This run uses the IHP SG13G2 PDK with a modified .lib file. The gates' delay, capacitance and power values were changed, so the results differ from those of the original IHP SG13G2. The other PDK files (.lef, .gds, wire RC) are unchanged.

**src/rtl/led_driver.sv**
```systemverilog
// Serialises a parallel LED pattern onto a data+latch shift-register chain.
// Each frame snapshots i_data, shifts it out, pulses latch, then idles.
module led_driver #(
  parameter int DATA_W     = 16,
  parameter bit MSB_FIRST  = 1'b1,
  parameter int GAP_CYCLES = 2
) (
  input  logic              i_clk,
  input  logic              i_rst_n,
  input  logic [DATA_W-1:0] i_data,
  output logic              o_LEDdata,
  output logic              o_LEDlatch
);

  localparam int CW       = $clog2(DATA_W) + 1;
  localparam int IW       = $clog2(DATA_W);
  localparam int GW       = $clog2(GAP_CYCLES + 1) + 1;
  localparam int GAP_LAST = (GAP_CYCLES > 0) ? GAP_CYCLES - 1 : 0;

  typedef enum logic [1:0] {
    LOAD,
    SHIFT,
    LATCH,
    GAP
  } state_t;

  state_t            state_q, state_d;
  logic [CW-1:0]     cnt_q, cnt_d;
  logic [GW-1:0]     gap_q, gap_d;
  logic [DATA_W-1:0] shadow_q, shadow_d;
  logic [IW-1:0]     idx;
  logic              data_d, latch_d;

  always_ff @(posedge i_clk or negedge i_rst_n) begin
    if (!i_rst_n) begin
      state_q    <= LOAD;
      cnt_q      <= '0;
      gap_q      <= '0;
      shadow_q   <= '0;
      o_LEDdata  <= 1'b0;
      o_LEDlatch <= 1'b0;
    end else begin
      state_q    <= state_d;
      cnt_q      <= cnt_d;
      gap_q      <= gap_d;
      shadow_q   <= shadow_d;
      o_LEDdata  <= data_d;
      o_LEDlatch <= latch_d;
    end
  end

  always_comb begin
    state_d  = state_q;
    cnt_d    = cnt_q;
    gap_d    = gap_q;
    shadow_d = shadow_q;
    data_d   = 1'b0;
    latch_d  = 1'b0;
    idx      = '0;
    unique case (state_q)
      LOAD: begin
        shadow_d = i_data;
        cnt_d    = '0;
        state_d  = SHIFT;
      end
      SHIFT: begin
        if (cnt_q == CW'(DATA_W - 1)) state_d = LATCH;
        else cnt_d = cnt_q + CW'(1);
      end
      LATCH: begin
        gap_d   = '0;
        state_d = (GAP_CYCLES == 0) ? LOAD : GAP;
      end
      GAP: begin
        if (gap_q == GW'(GAP_LAST)) state_d = LOAD;
        else gap_d = gap_q + GW'(1);
      end
      default: state_d = LOAD;
    endcase
    // Outputs are registered, so they are decoded from the next state
    // to line up with the cycle that state is actually occupied.
    if (MSB_FIRST) idx = IW'(CW'(DATA_W - 1) - cnt_d);
    else idx = IW'(cnt_d);
    if (state_d == SHIFT) data_d = shadow_d[idx];
    if (state_d == LATCH) latch_d = 1'b1;
  end

endmodule

```
**config.mk**
```make
export PLATFORM = ihp-sg13g2
export DESIGN_NAME = led_driver
export DESIGN_NICKNAME = d
export VERILOG_FILES = /design/src/rtl/led_driver.sv
export SDC_FILE = /design/constraint.sdc
export NUM_CORES = 1
export LEC_CHECK = 0
export ABC_AREA = 1
export BUFFER_PORTS_ARGS = -buffer_cell sg13g2_buf_2
export CAP_MARGIN = 20
export CORE_MARGIN = 20
export CORE_UTILIZATION = 50
export DETAILED_ROUTE_END_ITERATION = 8
export LIB_FILES = /design/modified/sg13g2_stdcell_typ_1p20V_25C.lib
export PLACE_DENSITY = 0.72
export SYNTH_ARGS = -nofsm -noshare
export SYNTH_HDL_FRONTEND = slang
export SYNTH_SLANG_ARGS = --single-unit
```
**constraint.sdc**
```tcl
create_clock -name i_clk -period 1.8 [get_ports i_clk]
set_input_delay 0.18 -clock i_clk [delete_from_list [all_inputs] [get_ports i_clk]]
set_output_delay 0.18 -clock i_clk [all_outputs]
set_load 0.1 [all_outputs]
```
**ihp-sg13g2_excerpts/config.mk**
```make
# Excerpt of ihp-sg13g2/config.mk
# A value set with ?= is a default, which the design's own settings replace.
export DONT_USE_CELLS += \
sg13g2_lgcp_1 \
sg13g2_sighold \
sg13g2_slgcp_1 \
sg13g2_dfrbp_2
export CORE_MARGIN ?= 17.5
export PLACE_DENSITY ?= 0.65
export MIN_ROUTING_LAYER    ?= Metal2
export MAX_ROUTING_LAYER    ?= Metal5
```
**ihp-sg13g2_excerpts/tech.lef**
```lef
# Excerpt of ihp-sg13g2/lef/sg13g2_tech.lef
LAYER Metal2
  TYPE ROUTING ;
  DIRECTION VERTICAL ;
  PITCH 0.48 ;
  WIDTH 0.20 ;
END Metal2
LAYER Metal3
  TYPE ROUTING ;
  DIRECTION HORIZONTAL ;
  PITCH 0.42 ;
  WIDTH 0.20 ;
END Metal3
LAYER Metal4
  TYPE ROUTING ;
  DIRECTION VERTICAL ;
  PITCH 0.48 ;
  WIDTH 0.20 ;
END Metal4
LAYER Metal5
  TYPE ROUTING ;
  DIRECTION HORIZONTAL ;
  PITCH 0.42 ;
  WIDTH 0.20 ;
END Metal5
# Excerpt of ihp-sg13g2/lef/sg13g2_stdcell.lef
SITE CoreSite
  CLASS CORE ;
  SIZE 0.48 BY 3.78 ;
END CoreSite
```
**ihp-sg13g2_excerpts/setRC.tcl**
```tcl
# Excerpt of ihp-sg13g2/setRC.tcl
# kohm/um and pF/um, for estimates until the routed wires are extracted.
set_layer_rc -layer Metal2 -resistance 2.53519E-03 -capacitance 1.69121E-04
set_layer_rc -layer Metal3 -resistance 1.54329E-03 -capacitance 1.82832E-04
set_layer_rc -layer Metal4 -resistance 6.31424E-04 -capacitance 1.66454E-04
set_layer_rc -layer Metal5 -resistance 6.84051E-04 -capacitance 8.57431E-05
set_wire_rc -signal -resistance 2.07259E-03 -capacitance 1.73072E-04
set_wire_rc -clock -resistance 2.48603E-03 -capacitance 1.44812E-04
```
**ihp-sg13g2_excerpts/modified/cells.lib**
```liberty
/* Modified .lib (not the original IHP SG13G2 values) */
/* Excerpt of the modified library that the flow read. Cells: for some kinds of gate, the type with
   the most instances after synthesis of run 1. Some cells of the worst setup path after layout of
   run 1 are included. Some of that path's arcs have their delay table, with only the index points
   near the path's slews and loads. Of an arc's conditions, only those that set its delay on the
   path are kept. Further tables are examples, with their first few index points only. Other cells,
   attributes and tables are omitted. */
/* /design/modified/sg13g2_stdcell_typ_1p20V_25C.lib (modified) */
library (sg13g2_stdcell_typ_1p20V_25C) {
  delay_model : table_lookup;
  capacitive_load_unit (1,pf);
  leakage_power_unit : "1pW";
  time_unit : "1ns";
  voltage_unit : "1V";
  nom_voltage : 1.2;
  power_lut_template (POWER_7x7ds1) {
    variable_1 : input_transition_time;
    variable_2 : total_output_net_capacitance;
  }
  lu_table_template (TIMING_DELAY_7x7ds1) {
    variable_1 : input_net_transition;
    variable_2 : total_output_net_capacitance;
  }
  power_lut_template (passive_POWER_7x1ds1) {
    variable_1 : input_transition_time;
  }
  cell (sg13g2_a21oi_1) {
    area : 9.072;
    cell_leakage_power : 81.2787;
    pin (Y) {
      direction : "output";
      function : "!((A1*A2)+B1)";
      timing () {
        related_pin : "A1";
        timing_sense : negative_unate;
        timing_type : combinational;
        cell_rise (TIMING_DELAY_7x7ds1) {
          index_1 ("0.0186, 0.0966, 0.174");
          index_2 ("0.001, 0.0234, 0.039");
          values ( \
            "0.0436265, 0.166194, 0.249924", \
            "0.0675625, 0.196381, 0.280506", \
            "0.080665, 0.22176, 0.306956" \
          );
        }
      }
    }
    pin (A1) {
      direction : "input";
      capacitance : 0.00250155;
      rise_capacitance : 0.00247831;
      fall_capacitance : 0.00252479;
    }
    pin (A2) {
      direction : "input";
      capacitance : 0.00253108;
      rise_capacitance : 0.00256953;
      fall_capacitance : 0.00249262;
    }
    pin (B1) {
      direction : "input";
      capacitance : 0.00238898;
      rise_capacitance : 0.0024475;
      fall_capacitance : 0.00233047;
    }
  }
  cell (sg13g2_buf_1) {
    area : 7.2576;
    pin (X) {
      direction : "output";
      function : "A";
      timing () {
        related_pin : "A";
        timing_sense : positive_unate;
        timing_type : combinational;
        cell_rise (TIMING_DELAY_7x7ds1) {
          index_1 ("0.0966, 0.174, 0.3294");
          index_2 ("0.039, 0.0648");
          values ( \
            "0.127298, 0.174695", \
            "0.141466, 0.188944", \
            "0.162483, 0.209746" \
          );
        }
      }
    }
    pin (A) {
      direction : "input";
      capacitance : 0.00160701;
      rise_capacitance : 0.00162784;
      fall_capacitance : 0.00158618;
    }
  }
  cell (sg13g2_buf_8) {
    area : 23.5872;
    cell_leakage_power : 678.836;
    pin (X) {
      direction : "output";
      function : "A";
    }
    pin (A) {
      direction : "input";
      capacitance : 0.0060817;
      rise_capacitance : 0.00618328;
      fall_capacitance : 0.00598013;
    }
  }
  cell (sg13g2_dfrbpq_1) {
    area : 48.9888;
    cell_leakage_power : 668.776;
    pin (Q) {
      direction : "output";
      function : "IQ";
      timing () {
        related_pin : "CLK";
        timing_sense : non_unate;
        timing_type : rising_edge;
        cell_fall (TIMING_DELAY_7x7ds1) {
          index_1 ("0.0186, 0.0966");
          index_2 ("0.039, 0.0648, 0.108");
          values ( \
            "0.246168, 0.303868, 0.400418", \
            "0.284419, 0.342088, 0.438485" \
          );
        }
      }
    }
    pin (CLK) {
      direction : "input";
      capacitance : 0.00191108;
      rise_capacitance : 0.00204885;
      fall_capacitance : 0.00175034;
      internal_power () {
        rise_power (passive_POWER_7x1ds1) {
          index_1 ("0.0186, 0.0966");
          values ( \
            "0.0130352, 0.0125794" \
          );
        }
      }
    }
    pin (D) {
      direction : "input";
      capacitance : 0.000979538;
      rise_capacitance : 0.000972576;
      fall_capacitance : 0.000986507;
    }
    pin (RESET_B) {
      direction : "input";
      capacitance : 0.0035098;
      rise_capacitance : 0.00351665;
      fall_capacitance : 0.00350408;
    }
    ff (IQ,IQN) {
      clear : "RESET_B'";
      clocked_on : "CLK";
      next_state : "D";
    }
  }
  cell (sg13g2_inv_1) {
    area : 5.4432;
    cell_leakage_power : 58.593;
    pin (Y) {
      direction : "output";
      function : "!(A)";
      timing () {
        related_pin : "A";
        timing_sense : negative_unate;
        timing_type : combinational;
        cell_rise (TIMING_DELAY_7x7ds1) {
          index_1 ("0.0186, 0.0966");
          index_2 ("0.001, 0.0234, 0.039");
          values ( \
            "0.0152179, 0.0628237, 0.0948214", \
            "0.0294767, 0.0942605, 0.127533" \
          );
        }
      }
    }
    pin (A) {
      direction : "input";
      capacitance : 0.00194987;
      rise_capacitance : 0.00198506;
      fall_capacitance : 0.00191468;
    }
  }
  cell (sg13g2_mux2_1) {
    area : 18.144;
    cell_leakage_power : 147.803;
    pin (X) {
      direction : "output";
      function : "(!S*A0)+(S*A1)";
      internal_power () {
        related_pin : "S";
        rise_power (POWER_7x7ds1) {
          index_1 ("0.0186, 0.0966, 0.174");
          index_2 ("0.001, 0.0234, 0.039");
          values ( \
            "0.0127982, 0.0133349, 0.0133737", \
            "0.0126695, 0.0131789, 0.0132612", \
            "0.0126255, 0.0130351, 0.0131219" \
          );
        }
      }
    }
    pin (A0) {
      direction : "input";
      capacitance : 0.00247469;
      rise_capacitance : 0.00251248;
      fall_capacitance : 0.00243689;
    }
    pin (A1) {
      direction : "input";
      capacitance : 0.0025673;
      rise_capacitance : 0.00260494;
      fall_capacitance : 0.00252966;
    }
    pin (S) {
      direction : "input";
      capacitance : 0.00449478;
      rise_capacitance : 0.00453597;
      fall_capacitance : 0.00445359;
    }
  }
  cell (sg13g2_mux2_2) {
    area : 19.9584;
    pin (X) {
      direction : "output";
      function : "(!S*A0)+(S*A1)";
      timing () {
        related_pin : "S";
        timing_sense : negative_unate;
        timing_type : combinational;
        when : "(A0 * !A1)";
        cell_fall (TIMING_DELAY_7x7ds1) {
          index_1 ("0.0186, 0.0966, 0.174");
          index_2 ("0.001, 0.0468");
          values ( \
            "0.107173, 0.159831", \
            "0.129522, 0.182349", \
            "0.143798, 0.196495" \
          );
        }
      }
    }
    pin (A0) {
      direction : "input";
      capacitance : 0.00246715;
      rise_capacitance : 0.00250228;
      fall_capacitance : 0.00243201;
    }
    pin (A1) {
      direction : "input";
      capacitance : 0.00255899;
      rise_capacitance : 0.00259424;
      fall_capacitance : 0.00252374;
    }
    pin (S) {
      direction : "input";
      capacitance : 0.00448754;
      rise_capacitance : 0.00452885;
      fall_capacitance : 0.00444622;
    }
  }
  cell (sg13g2_nand2_2) {
    area : 10.8864;
    cell_leakage_power : 118.84;
    pin (Y) {
      direction : "output";
      function : "!(A*B)";
      timing () {
        related_pin : "A";
        timing_sense : negative_unate;
        timing_type : combinational;
        cell_rise (TIMING_DELAY_7x7ds1) {
          index_1 ("0.0186, 0.0966, 0.174");
          index_2 ("0.001, 0.0468");
          values ( \
            "0.0208537, 0.088427", \
            "0.0397513, 0.131939", \
            "0.0488823, 0.166222" \
          );
        }
      }
    }
    pin (A) {
      direction : "input";
      capacitance : 0.00374639;
      rise_capacitance : 0.00380843;
      fall_capacitance : 0.00368435;
    }
    pin (B) {
      direction : "input";
      capacitance : 0.0038278;
      rise_capacitance : 0.00398805;
      fall_capacitance : 0.00366755;
    }
  }
  cell (sg13g2_nor2_1) {
    area : 7.2576;
    cell_leakage_power : 52.2418;
    pin (Y) {
      direction : "output";
      function : "!(A+B)";
      timing () {
        related_pin : "B";
        timing_sense : negative_unate;
        timing_type : combinational;
        cell_rise (TIMING_DELAY_7x7ds1) {
          index_1 ("0.0966, 0.174");
          index_2 ("0.0234, 0.039");
          values ( \
            "0.1402, 0.202433", \
            "0.16315, 0.226271" \
          );
        }
      }
      internal_power () {
        related_pin : "B";
        rise_power (POWER_7x7ds1) {
          index_1 ("0.0186, 0.0966, 0.174");
          index_2 ("0.001, 0.0234");
          values ( \
            "0.00227585, 0.00270153", \
            "0.00219086, 0.00244346", \
            "0.00234786, 0.00242092" \
          );
        }
      }
    }
    pin (A) {
      direction : "input";
      capacitance : 0.00273661;
      rise_capacitance : 0.00271096;
      fall_capacitance : 0.00276226;
    }
    pin (B) {
      direction : "input";
      capacitance : 0.00262715;
      rise_capacitance : 0.00269349;
      fall_capacitance : 0.00256081;
    }
  }
  cell (sg13g2_o21ai_1) {
    area : 9.072;
    cell_leakage_power : 83.5824;
    pin (Y) {
      direction : "output";
      function : "!((A1+A2)*B1)";
      timing () {
        related_pin : "A1";
        timing_sense : negative_unate;
        timing_type : combinational;
        cell_rise (TIMING_DELAY_7x7ds1) {
          index_1 ("0.0186, 0.0966");
          index_2 ("0.001, 0.0234");
          values ( \
            "0.062831, 0.210209", \
            "0.0896274, 0.24067" \
          );
        }
      }
    }
    pin (A1) {
      direction : "input";
      capacitance : 0.00289953;
      rise_capacitance : 0.00297919;
      fall_capacitance : 0.00281987;
    }
    pin (A2) {
      direction : "input";
      capacitance : 0.00287292;
      rise_capacitance : 0.00303368;
      fall_capacitance : 0.00271215;
    }
    pin (B1) {
      direction : "input";
      capacitance : 0.00276028;
      rise_capacitance : 0.00283767;
      fall_capacitance : 0.00268289;
    }
  }
}
```
The following results are with the modified .lib, not the original.
* Yosys cells after proc, flatten, opt, wreduce, memory -nomap -nowiden
Cells that the tools add are included.
Word-level totals: register bits after elaboration 28, input bits 18, output and inout bits 2, word-level logic and storage cells 33
Cells by class: $add $sub $neg 3, $lt $le $gt $ge 1, equality and inequality tests 8, mux-type cells 12, reduce and logical (&&, ||, !) cells 3
Operators by type and width (count):
- 16-bit 2-to-1 mux | 1
- 5-bit case mux with 2 select lines | 1
- 2-bit case mux with 4 select lines | 1
- 2-bit == test (second input constant) | 3
- 3-bit case mux with 2 select lines | 1
- 5-bit by 1-bit adder with 5-bit output (second input constant) | 1
- 5-bit by 4-bit == test with 1-bit output (second input constant) | 1
- 4-bit by 5-bit less-than comparator with 1-bit output (second input constant) | 1
- 5-bit 2-to-1 mux | 1
- 1-bit binary-select mux with 4-bit select | 1
- 2-bit by 1-bit == test with 1-bit output (second input constant) | 2
- 2-bit 2-to-1 mux | 2
- 4-bit subtractor (first input constant) | 1
- 3-bit by 1-bit adder with 3-bit output (second input constant) | 1
- 3-bit by 1-bit == test with 1-bit output (second input constant) | 1
- 1-bit 2-to-1 mux | 3
- 3-bit 2-to-1 mux | 1
- 2-bit logical NOT | 1
- 2-bit != test (second input constant) | 1
- 2-bit AND reduction | 1
- 2-bit nonzero test | 1

* Depth between registers and ports, before layout
Gate-level depths: netlist of run 1.
word-level depth 7, gate-level depth with buffers 15, gate-level depth less buffers 14

* Worst setup path before layout of run 1
OpenSTA, ideal clock, no wires.
kind register to register, from register state_q[1], to register o_LEDdata, setup time 0.117 ns, data arrival time 0.730 ns, data required time 1.683 ns, path slack 0.954 ns, stages on the path, launching flop included 14, buffers on the path 1, clock period less this slack 0.846 ns, cells stage by stage dfrbpq_1 > buf_16 > inv_8 > nand2_2 > nor2_2 > nor2_1 > nor3_2 > nor2_2 > nor2_1 > nor3_1 > nor3_1 > nor3_1 > nor2_1 > nor2b_2
Between the ends: word-level cells in the longest chain between the ends 6, elaborated cells between the ends (all ways) 14, classes of those cells add/sub: 1; eq/ne: 4; mux: 8; reduce/logical: 1
Ends and longest elaborated chain:
- start: declaration | RTL line 27 | state_t state_q, state_d;
- start signal: assignment | RTL line 43 | state_q <= state_d;
- 2-bit by 1-bit == test with 1-bit output or 2-bit logical NOT (tied branches) | RTL line 60 | unique case (state_q)
- 5-bit case mux with 2 select lines | RTL line 60
- 4-bit subtractor | RTL line 82 | if (MSB_FIRST) idx = IW'(CW'(DATA_W - 1) - cnt_d);
- 1-bit binary-select mux with 4-bit select | RTL line 84 | if (state_d == SHIFT) data_d = shadow_d[idx];
- 1-bit 2-to-1 mux (not written as such) | RTL line 84
- 1-bit 2-to-1 mux * | RTL line 84
- net data_d | RTL line 32 | logic data_d, latch_d;
- end signal: assignment | RTL line 47 | o_LEDdata <= data_d;
- end: declaration | RTL line 11 | output logic o_LEDdata,
Mark *: on every way through the listed nets, which the timed path passes. The rest lies on a longest branch. The select of a mux whose other input is x is not followed. A chain may end at the register's enable or synchronous reset.

* Worst setup path in the final report of run 1
from register state_q[1], to register o_LEDdata
Between the ends: elaborated cells between the ends (all ways) 14, classes of those cells add/sub: 1; eq/ne: 4; mux: 8; reduce/logical: 1
RTL lines:
- 2-bit logical NOT | RTL line 60
- 16-bit 2-to-1 mux | RTL line 60
- net shadow_d[12] | RTL line 30 | logic [DATA_W-1:0] shadow_q, shadow_d;
- 1-bit binary-select mux with 4-bit select | RTL line 84
- 1-bit 2-to-1 mux (not written as such) | RTL line 84
- 1-bit 2-to-1 mux | RTL line 84
- net data_d | RTL line 32
The timed path passes the listed nets, and every way through them passes these cells. The select of a mux whose other input is x is not followed.

* Cells and area after synthesis of run 1, for the excerpt's cell types
Cells by type:
- dfrbpq_1 | count 28, area of all instances 1371.7 um^2
- nor2_1 | count 24, area of all instances 174.2 um^2
- mux2_1 | count 13, area of all instances 235.9 um^2
- inv_1 | count 12, area of all instances 65.3 um^2
- a21oi_1 | count 4, area of all instances 36.3 um^2
- buf_8 | count 3, area of all instances 70.8 um^2
- mux2_2 | count 3, area of all instances 59.9 um^2
- o21ai_1 | count 3, area of all instances 27.2 um^2
- nand2_2 | count 2, area of all instances 21.8 um^2
- types not in the excerpt (12) | count 42, area of all instances 460.9 um^2
- total | count 134, area of all instances 2523.8 um^2

* Cell delays on the worst setup path of the routed design of run 1
With extracted wires. A load is pins plus wire; the timer also models wire resistance, so a delay can differ from the table's value at that load.
Start of the path: kind register to register, clock arrival at the launching flip-flop 0.1152 ns
Arcs:
- dfrbpq_1 | timing arc CLK -> Q, transitions rise -> fall, input wire delay 0.0000 ns, slew at the input 0.0269 ns, output load 0.0422 pF, cell delay 0.2570 ns, output arrival 0.3722 ns
- nor2_1 | timing arc B -> Y, transitions fall -> rise, input wire delay 0.0005 ns, slew at the input 0.1354 ns, output load 0.0276 pF, cell delay 0.1682 ns, output arrival 0.5409 ns
- buf_1 | timing arc A -> X, transitions rise -> rise, input wire delay 0.0002 ns, slew at the input 0.1678 ns, output load 0.0452 pF, cell delay 0.1512 ns, output arrival 0.6923 ns
- buf_1 | timing arc A -> X, transitions rise -> rise, input wire delay 0.0008 ns, slew at the input 0.1252 ns, output load 0.0415 pF, cell delay 0.1367 ns, output arrival 0.8298 ns
- mux2_2 | timing arc S -> X, transitions rise -> fall, input wire delay 0.0008 ns, slew at the input 0.1151 ns, output load 0.0070 pF, cell delay 0.1398 ns, output arrival 0.9705 ns
- nor3_1 | timing arc B -> Y, transitions fall -> rise, input wire delay 0.0001 ns, slew at the input 0.0280 ns, output load 0.0042 pF, cell delay 0.0712 ns, output arrival 1.0418 ns
- nor3_1 | timing arc B -> Y, transitions rise -> fall, input wire delay 0.0000 ns, slew at the input 0.0650 ns, output load 0.0042 pF, cell delay 0.0363 ns, output arrival 1.0782 ns
- nor3_1 | timing arc B -> Y, transitions fall -> rise, input wire delay 0.0000 ns, slew at the input 0.0232 ns, output load 0.0046 pF, cell delay 0.0726 ns, output arrival 1.1508 ns
- nor3_1 | timing arc B -> Y, transitions rise -> fall, input wire delay 0.0000 ns, slew at the input 0.0658 ns, output load 0.0034 pF, cell delay 0.0352 ns, output arrival 1.1860 ns
- nor2_1 | timing arc A -> Y, transitions fall -> rise, input wire delay 0.0000 ns, slew at the input 0.0343 ns, output load 0.0057 pF, cell delay 0.0513 ns, output arrival 1.2373 ns
- nor2b_2 | timing arc A -> Y, transitions rise -> fall, input wire delay 0.0000 ns, slew at the input 0.0441 ns, output load 0.0025 pF, cell delay 0.0196 ns, output arrival 1.2570 ns
End of the path: data arrival time 1.2570 ns, data required time 1.8024 ns, path slack 0.5454 ns

The following results are with the modified .lib, not the original.
==> metrics, run 1 <==
Leak 0.109 uW; outcome finished, final reports clean; H-tree depth 2; Crit Path Class reg -> reg; Rows 18; worst relative slew slack 92.8%; Worst Path Max Fanout 8; crit start category flip-flop; Vias 952; r2r startpoint state_q[1]$_DFF_PN0_; Sum Neg Setup Slack 0 ns; Initial Util between 50% and 60%; Post-Route WL 3.70 mm; share of cells above drive strength 1 26.5%; 1st-iter DRT viols 52; CTS tree built; maximum vdd drop approximately 3800 uV; max-fanout violation count 0; cell family with most CP delay simple AND/OR/NAND/NOR gates; cell repeated most along the worst path nor3_1; die area 12,300 sq um; WL Metal4 7 um; CTS Hold Bufs 0; Tightest Pin Transition 0.181 ns; Num Clock Sinks 28; Max Transition Viols Final 0; gr usage total around 4.6%; worst min path class in -> reg; Mapped Nets 152; Seq cells post-synth 28; final hold viol count 0; Metal2 WL 2.05 mm; Hold Startpoint i_data[9]; drt drc 0; Syn Inst Count 134; I/O Buffers 19; Routability Congestion 0.497; Area Overhead vs Synth 7.40%; Crit path buffers/inverters 2; final instance area 2710 sq um; Clock Latency Late Sink 0.12 ns; CTS max path bufs 2; dpl hpwl 3.01 mm; Gates resized, CTS repair 0; endpoints failing setup 0; ant diodes 0; Syn Area/Cell 18.8 sq um; power per standard cell area 485 nW/um^2; global route overflow 0; Fillers 256; mapped cell area 2520 sq um; source of the critical timing path state_q[1]$_DFF_PN0_; Critical-path top delay cell dfrbpq_1; CTS Root Cell buf_4; register area ~1400 sq um; post-CTS setup buffer count 0; Req. time, crit path 1.80 ns; I/O pin count 20; Worst-path clk slew 0.03 ns; Vias per Instance between 5 and 6; nets around 180; Max Cap Viol 0; critical path's largest stage delay 0.26 ns; Die Ht 111 um; DR WL/cell 22.9 um; core area 4800 sq um; final critical-path required period 1.25 ns; Crit. End Element flip-flop; DIE WIDTH about 110 um; fmax 797 MHz; wire length of the first global-routing pass a little over 6 mm; TAP cells 0; ANT nets after route 0; clk_skew 0.00345 ns; area of the multi-input gates 920 sq um; sequential-to-total area share from yosys stat roughly 54%; RSZ-0062 raised after global routing no; R2R Setup Slk 0.55 ns; Worst EP arrival roughly 1.3 ns; Final period util between 60 and 70%; antenna violations before repair 0; total CTS buffers 5; Metal3 routed WL 1.64 mm; worst-path cell chain nor2_1, buf_1, buf_1, mux2_2, nor3_1, nor3_1, nor3_1, nor3_1, nor2_1, nor2b_2; vias in the first global route 1,022; Post-DP Area between 2000 and 3000 sq um; largest net degree at the start of global routing 9; Synth cell types 21; Synth warnings 1; TritonRoute pass-1 iters 4
worst paths after layout:
| kind | end | cells past startpoint |
|---|---|---|
| setup / recovery | o_LEDdata$_DFF_PN0_ | 10 |
| hold / removal | shadow_q[9]$_DFF_PN0_ | 2 |
| setup reg to reg | o_LEDdata$_DFF_PN0_ | 10 |
| hold reg to reg | cnt_q[4]$_DFFE_PN0P_ | 2 |
| max in group asynchronous | shadow_q[4]$_DFF_PN0_ | 3 |
| min in group asynchronous | state_q[0]$_DFF_PN0_ | 1 |
synthesized netlist by cell type:
cell	instances	area, sq um
dfrbpq_1	28	1370
nor2_1	24	174
nor3_1	22	200
mux2_1	13	236
inv_1	12	65.3
a21oi_1	4	36.3
nor2_2	4	43.5
nor3_2	4	65.3
buf_8	3	70.8
inv_2	3	21.8
mux2_2	3	59.9
o21ai_1	3	27.2
nand2_1	2	14.5
nand2_2	2	21.8
buf_16	1	45.4
inv_4	1	10.9
inv_8	1	18.1
nand3_1	1	9.07
nor2b_1	1	9.07
nor2b_2	1	12.7
nor4_1	1	10.9
logic make-up after synthesis:
kind of cell | synth area share, %
AOI/OAI and AO/OA | 2.52
muxes | 11.7
and+or+nand+nor | 22.2
buffers and inverters | 9.20
DFF | 54.3
sequential cells by signal, summed over array words and instances, names as in the netlist:
signal,count
cnt_q,5
state_q,2
o_LEDdata,1
gap_q,3
o_LEDlatch,1
shadow_q,16
cell type report:
class	count	share of cell area (%)
multi-input combinational	85	33.9
clock buffer	5	2.68
timing repair buffer	27	8.50
inverter	17	4.28
sequential	28	50.6
metal layers:
metal | vias up | global-route usage (%) | part of all wire, %
Metal1 | 524 | - | -
Metal2 | 426 | 11.4 | 55
Metal3 | 2 | 7.30 | 44
Metal4 | 0 | 0 | 0.19
Metal5 | - | 0 | 0
metrics by stage:
step | total power [uW] | worst slack [ns] | cells | util (%) | hold slack [ns]
2_1_floorplan | 1020 | 0.954 | 134 | - | 0.246
3_3_place_gp | 1050 | 0.611 | 157 | 55.0 | 0.259
3_5_place_dp | 1060 | 0.533 | 157 | 55.0 | 0.267
4_1_cts | 1320 | 0.527 | 162 | 56.5 | 0.207
5_1_grt | 1350 | 0.381 | 162 | 56.5 | 0.207
6_report | 1310 | 0.545 | 162 | 56.5 | 0.208
report_power, final:
part | switching [uW] | internal [uW]
Combinational | 21.0 | 34.0
Sequential | 2.78 | 990
Clock | 96.8 | 170
Total | 121 | 1190
layout by cell type, fill, tap and decap left out, types with 4 or more instances in the layout:
cell / n
dfrbpq_1: 28
nor2_1: 24
nor3_1: 22
buf_2: 19
mux2_1: 13
inv_1: 12
buf_1: 8
buf_4: 5
nor2_2: 4
a21oi_1: 4
nor3_2: 4
Note: power is estimated with default switching activity, not from simulation.
==> run 2, diff against run 1 <==
- clock period: 1.8 -> 1.2 ns (I/O delays scaled with it)
The following results are with the modified .lib, not the original.
==> run 2 against run 1 <==
Utilization rose by 0.49 points. First-iteration DRC count fell by 3.8%. Cell count rose by 1.9%. Register-to-register slack got worse by 0.42 ns. Combinational power rose by 51%. Maximum frequency rose by 17%. Hold slack got worse by 0.057 ns. Sequential power rose by 50%. Clock power rose by 52%. Clock skew fell by 0.0011 ns. Largest cell class unchanged.
==> metrics, run 2 (same netlist as run 1, synthesis figures left out) <==
outcome finished, final reports clean; Critical-path top delay cell dfrbpq_1; Clock Latency Late Sink 0.12 ns (about the same); CTS Hold Bufs 0 (unchanged); worst-path cell chain nor2_1, buf_2, buf_1, mux2_2, nor2_1, nor3_1, nor3_1, nor3_1, nor2_1, nor2b_2; P_int 1790 uW (+50%); Non-Filler Instances 165 (+1.9%); die area 12,300 sq um (unchanged); endpoints failing setup 0 (unchanged); total CTS buffers 5 (unchanged); register area 1370 sq um (unchanged); DIE WIDTH 111 um (unchanged); Worst EP arrival 1.08 ns (-0.18 ns); Post-Route WL 3.91 mm (+5.4%); Req. time, crit path 1.20 ns (-0.60 ns); Initial Util 52.6% (unchanged); Tightest Pin Transition 0.176 ns (-0.00430 ns); clk_skew 0.00236 ns (-0.00109 ns); I/O Buffers 19 (unchanged); worst relative slew slack 93.0% (+0.17 points); wire length of the first global-routing pass 6.36 mm (+2.8%); Gates resized, CTS repair 0 (unchanged); Final period util 89.6% (+20 points); ANT nets after route 0 (unchanged); Inst Count DP 160 (+1.9%); Most flops, register shadow_q; Combinational Power Share 4.2% (about the same); Leak 0.105 uW (-3.7%); DR WL/cell 23.7 um (+3.5%); CTS max path bufs 2 (unchanged); P_sw 186 uW (+55%); Worst Path Max Fanout 7 (-1); I/O pin count 20 (unchanged); max-fanout violation count 0 (unchanged); sw frac 9.43% (+0.26 points); worst min path class in -> reg; commonest non-fill, non-tap cells in the layout dfrbpq_1, nor2_1, nor3_1, buf_2, mux2_1; WL Metal4 60 um (+760%); Metal2 WL 2.18 mm (+6.2%); largest net degree at the start of global routing 8 (-1); antenna violations before repair 0 (unchanged); 1st-iter DRT viols 50 (-3.8%); hold slack 0.151 ns (-0.0574 ns); CTS tree built; Core Util, Final 57.0% (+0.49 points); dpl hpwl 3.18 mm (+5.5%); post-CTS setup buffer count 0 (unchanged); Vias 961 (+0.95%); critical path's largest stage delay 0.25 ns (about the same); Die Ht 111 um (unchanged); Max Cap Viol 0 (unchanged); Num Clock Sinks 28 (unchanged); RSZ-0062 raised after global routing no; ant diodes 0 (unchanged); final critical-path required period 1.08 ns (-0.179 ns); area of the multi-input gates 920 sq um (unchanged); leading cell type in the layout, fill and taps excluded dfrbpq_1; crit start category flip-flop; share of cells above drive strength 1 26.7% (+0.12 points); Area Overhead vs Synth 8.34%; Vias per Instance 5.82 (-0.89%); drt drc 0 (unchanged); core area 4800 sq um (unchanged); Worst-path clk slew 0.03 ns (about the same); nets 185 (+1.6%); TAP cells 0 (unchanged); Largest register FFs 16 (unchanged); CTS Root Cell buf_4; power per standard cell area 723 nW/um^2 (+49%); Crit. End Element flip-flop; Clock Power Share 20.5% (+0.2 points); share of power burned in registers 75.3% (-0.2 points); final hold viol count 0 (unchanged); Fillers 274 (+7.0%); Top Registers shadow_q: 16 flops, cnt_q: 5 flops, gap_q: 3 flops; maximum vdd drop 12,800 uV (+240%); Max Transition Viols Final 0 (unchanged); H-tree depth 2 (unchanged); fmax 930 MHz (+17%); Metal3 routed WL 1.66 mm (+1.2%); Rows 18 (unchanged); Sum Neg Setup Slack 0 ns (unchanged); vias in the first global route 1,064 (+4.1%); TritonRoute pass-1 iters 4 (unchanged); Routability Congestion 0.495 (-0.46%); global route overflow 0 (unchanged); total power 1980 uW (+50%); gr usage total 4.71% (+0.16 points); Crit Path Class reg -> reg
-- run 2: cell types whose count changed in the layout (fill, tap and decap cells not counted) --
cell	previous run	this run
buf_1	8	10
buf_2	19	20
-- run 2: power by group through the flow --
stage | clock, uW | combinational, uW | sequential (uW)
2_1_floorplan | 0 | 30.0 | 1500
4_1_cts | 415 | 84.0 | 1490
5_1_grt | 446 | 90.8 | 1490
3_5_place_dp | 0 | 82.9 | 1500
3_3_place_gp | 0 | 81.5 | 1500
6_report | 406 | 82.8 | 1490
-- run 2: cell type report --
type / instances / area share, %
Multi-Input combinational cell: 85 / 33.6
Sequential cell: 28 / 50.2
Clock buffer: 5 / 2.65
Inverter: 17 / 4.25
Timing Repair Buffer: 30 / 9.29
-- run 2: worst paths after layout --
path | start | endpoint | slack, ns | depth (start not counted)
max | state_q[1]$_DFF_PN0_ | o_LEDdata$_DFF_PN0_ | 0.12 | 10
min | i_data[10] | shadow_q[10]$_DFF_PN0_ | 0.15 | 2
max reg2reg | state_q[1]$_DFF_PN0_ | o_LEDdata$_DFF_PN0_ | 0.12 | 10
min reg2reg | gap_q[0]$_DFFE_PN0P_ | gap_q[0]$_DFFE_PN0P_ | 0.27 | 2
max in group asynchronous | i_rst_n | cnt_q[3]$_DFF_PN0_ | 0.78 | 3
min in group asynchronous | i_rst_n | shadow_q[2]$_DFF_PN0_ | 0.17 | 1
-- run 2: layer usage --
layer | up-vias | share of wire [%] | track usage, %
Metal1 | 527 | - | -
Metal2 | 418 | 56 | 12.3
Metal3 | 16 | 43 | 7.21
Metal4 | 0 | 1.5 | 0
Metal5 | - | 0 | 0
-- run 2: through the flow --
step           area (sq um)  setup slack [ns]
2_1_floorplan          2520             0.354
3_3_place_gp           2660             0.178
3_5_place_dp           2660             0.141
4_1_cts                2730             0.131
5_1_grt                2730            0.0121
6_report               2730             0.124
-- run 2: worst max-delay path: cells and delay by family (launching register included) --
| kind | cells | cell delay, ns |
|---|---|---|
| and+or+nand+nor | 7 | 0.35 |
| DFF | 1 | 0.25 |
| buffers and inverters | 2 | 0.21 |
| muxes | 1 | 0.14 |
==> run 3, diff against run 2 <==
- PLACE_DENSITY: 0.72 -> 0.69
- RECOVER_POWER: unset -> 25
The following results are with the modified .lib, not the original.
==> run 3 against run 2 <==
Sequential cell count stayed put. Die area stayed put. Setup slack better by 0.027 ns. Non-clock buffer count is 2 lower. First-iteration DRC count is 24% higher.
==> metrics, run 3 (same netlist as run 1, synthesis figures left out) <==
Critical-path top delay cell dfrbpq_1; Post-Route WL 3.70 mm (-5.3%); crit start category flip-flop; outcome finished, final reports clean; Metal3 routed WL 1.73 mm (+3.8%); core area 4800 sq um (unchanged); Hold Startpoint i_data[1]; Vias per Instance 5.83 (about the same); final hold viol count 0 (unchanged); dpl hpwl 2.98 mm (-6.4%); Crit. End Element flip-flop; final critical-path required period 1.05 ns (-0.0273 ns); drt drc 0 (unchanged); vias in the first global route 1,070 (+0.56%); final instance area 2720 sq um (-0.53%); total CTS buffers 5 (unchanged); post-CTS setup buffer count 0 (unchanged); 1st-iter DRT viols 62 (+24%); H-tree depth 2 (unchanged); Sum Neg Setup Slack 0 ns (unchanged); Post-DP Area 2650 sq um (-0.61%); DP Worst Slack 0.0960 ns (-0.0446 ns); worst relative slew slack 92.7% (-0.29 points); Initial Util 52.6% (unchanged); die area 12,300 sq um (unchanged); Clock Latency Late Sink 0.12 ns (about the same); critical path's largest stage delay 0.26 ns (about the same); endpoints failing setup 0 (unchanged); reg2reg end o_LEDdata$_DFF_PN0_; max-fanout violation count 0 (unchanged); I/O Buffers 19 (unchanged); global route overflow 0 (unchanged); ant diodes 0 (unchanged); cell repeated most along the worst path nor3_1; TAP cells 0 (unchanged); Die Ht 111 um (unchanged); nets 183 (-1.1%); Area Overhead vs Synth 7.76%; fmax 954 MHz (+2.6%); R2R Setup Slk 0.15 ns (+0.03 ns); antenna violations before repair 0 (unchanged); CTS max path bufs 2 (unchanged); Routability Congestion 0.484 (-2.1%); maximum vdd drop 4440 uV (-65%); hold depth 2 (unchanged); cell family with most CP delay simple AND/OR/NAND/NOR gates; wire length of the first global-routing pass 6.21 mm (-2.5%); WL Metal4 37 um (-38%); Leak 0.109 uW (+4.2%); worst setup margin 0.152 ns (+0.0273 ns); Req. time, crit path 1.20 ns (about the same); worst min path class in -> reg; Metal2 WL 1.93 mm (-11%); Max Cap Viol 0 (unchanged); Worst-path clk slew 0.03 ns (about the same); commonest non-fill, non-tap cells in the layout dfrbpq_1, nor2_1, nor3_1, buf_2, mux2_1; leading cell type in the layout, fill and taps excluded dfrbpq_1; Crit path buffers/inverters 1 (-1); largest net degree at the start of global routing 9 (+1); Final period util 87.4% (-2.3 points); end of the worst hold path shadow_q[1]$_DFF_PN0_; clk_skew 0.00244 ns (+0.0000800 ns); share of cells above drive strength 1 26.4% (-0.29 points); I/O pin count 20 (unchanged); RSZ-0062 raised after global routing no; Tightest Pin Transition 0.184 ns (+0.00727 ns); Largest register FFs 16 (unchanged); Num Clock Sinks 28 (unchanged); Vias 950 (-1.1%); worst-path cell chain nor2_2, buf_1, mux2_2, nor3_1, nor3_1, nor3_1, nor3_1, nor2_1, nor2b_2; DIE WIDTH 111 um (unchanged); gr usage total 4.57% (-0.14 points); Rows 18 (unchanged); Worst EP arrival 1.05 ns (-0.03 ns); power per standard cell area 726 nW/um^2 (+0.39%); CTS tree built; Max Transition Viols Final 0 (unchanged); r2r startpoint state_q[1]$_DFF_PN0_; CTS Root Cell buf_4; Crit Path Class reg -> reg; TritonRoute pass-1 iters 4 (unchanged); Most flops, register shadow_q; Top Registers shadow_q: 16 flops, cnt_q: 5 flops, gap_q: 3 flops; DR WL/cell 22.7 um (-4.2%); worst r2r path cells 9 (-1); ANT nets after route 0 (unchanged); Worst Path Max Fanout 7 (unchanged)
[run 3: cell count changes in the layout (fill, tap and decap cells not counted), sizes merged]
cell | previous run | this run
buf | 35 | 33
[run 3: how the worst max path moves through the flow]
| stage | startpoint | to | slack (ns) | depth (start not counted) |
|---|---|---|---|---|
| after floorplan | state_q[1]$_DFF_PN0_ | o_LEDdata$_DFF_PN0_ | 0.35 | 13 |
| after global placement | state_q[1]$_DFF_PN0_ | o_LEDdata$_DFF_PN0_ | 0.19 | 9 |
| after detailed placement | state_q[1]$_DFF_PN0_ | o_LEDdata$_DFF_PN0_ | 0.1 | 9 |
| after CTS | state_q[1]$_DFF_PN0_ | o_LEDdata$_DFF_PN0_ | 0.08 | 9 |
| after global routing | state_q[1]$_DFF_PN0_ | o_LEDdata$_DFF_PN0_ | 0.06 | 13 |
| final | state_q[1]$_DFF_PN0_ | o_LEDdata$_DFF_PN0_ | 0.15 | 9 |
[run 3: worst reg2reg max path, stage by stage, from the launching register on]
cell and delay (ns):
dfrbpq_1 0.26, nor2_2 0.11, buf_1 0.13, mux2_2 0.14, nor3_1 0.09, nor3_1 0.04, nor3_1 0.06, nor3_1 0.03
nor2_1 0.05, nor2b_2 0.02
[run 3: stage by stage]
step	cells	total power [uW]	util, %	hold slack (ns)
after floorplan	134	1530	-	0.218
after global placement	158	1580	55.1	0.265
after detailed placement	158	1580	55.1	0.265
after CTS	163	1990	56.6	0.143
after global routing	163	2020	56.7	0.146
final	163	1970	56.7	0.147
[run 3: power breakdown]
| group | total, uW | internal, uW | switching [uW] |
|---|---|---|---|
| clock network | 404 | 255 | 149 |
| registers | 1490 | 1480 | 4.42 |
| logic | 81.5 | 50.3 | 31.1 |
[run 3: cell type report]
type,instances,area (sq um)
fillers,249,2080
flip-flops and latches,28,1370
multi-input cells,85,924
repair buffers,28,236
inverters,17,116
clock buffers,5,72.6
[run 3: metal layers]
layer	track usage (%)	vias up	share of wire, %
Metal4	0	0	1.0
Metal2	11.4	422	52
Metal3	7.42	6	47
Metal1	-	522	-
Metal5	0	-	0
[run 3: what timing repair did]
item / in CTS / in global routing
setup endpoints to repair: 0 / 1
resized for setup: 0 / 1
hold buffers: 0 / 0
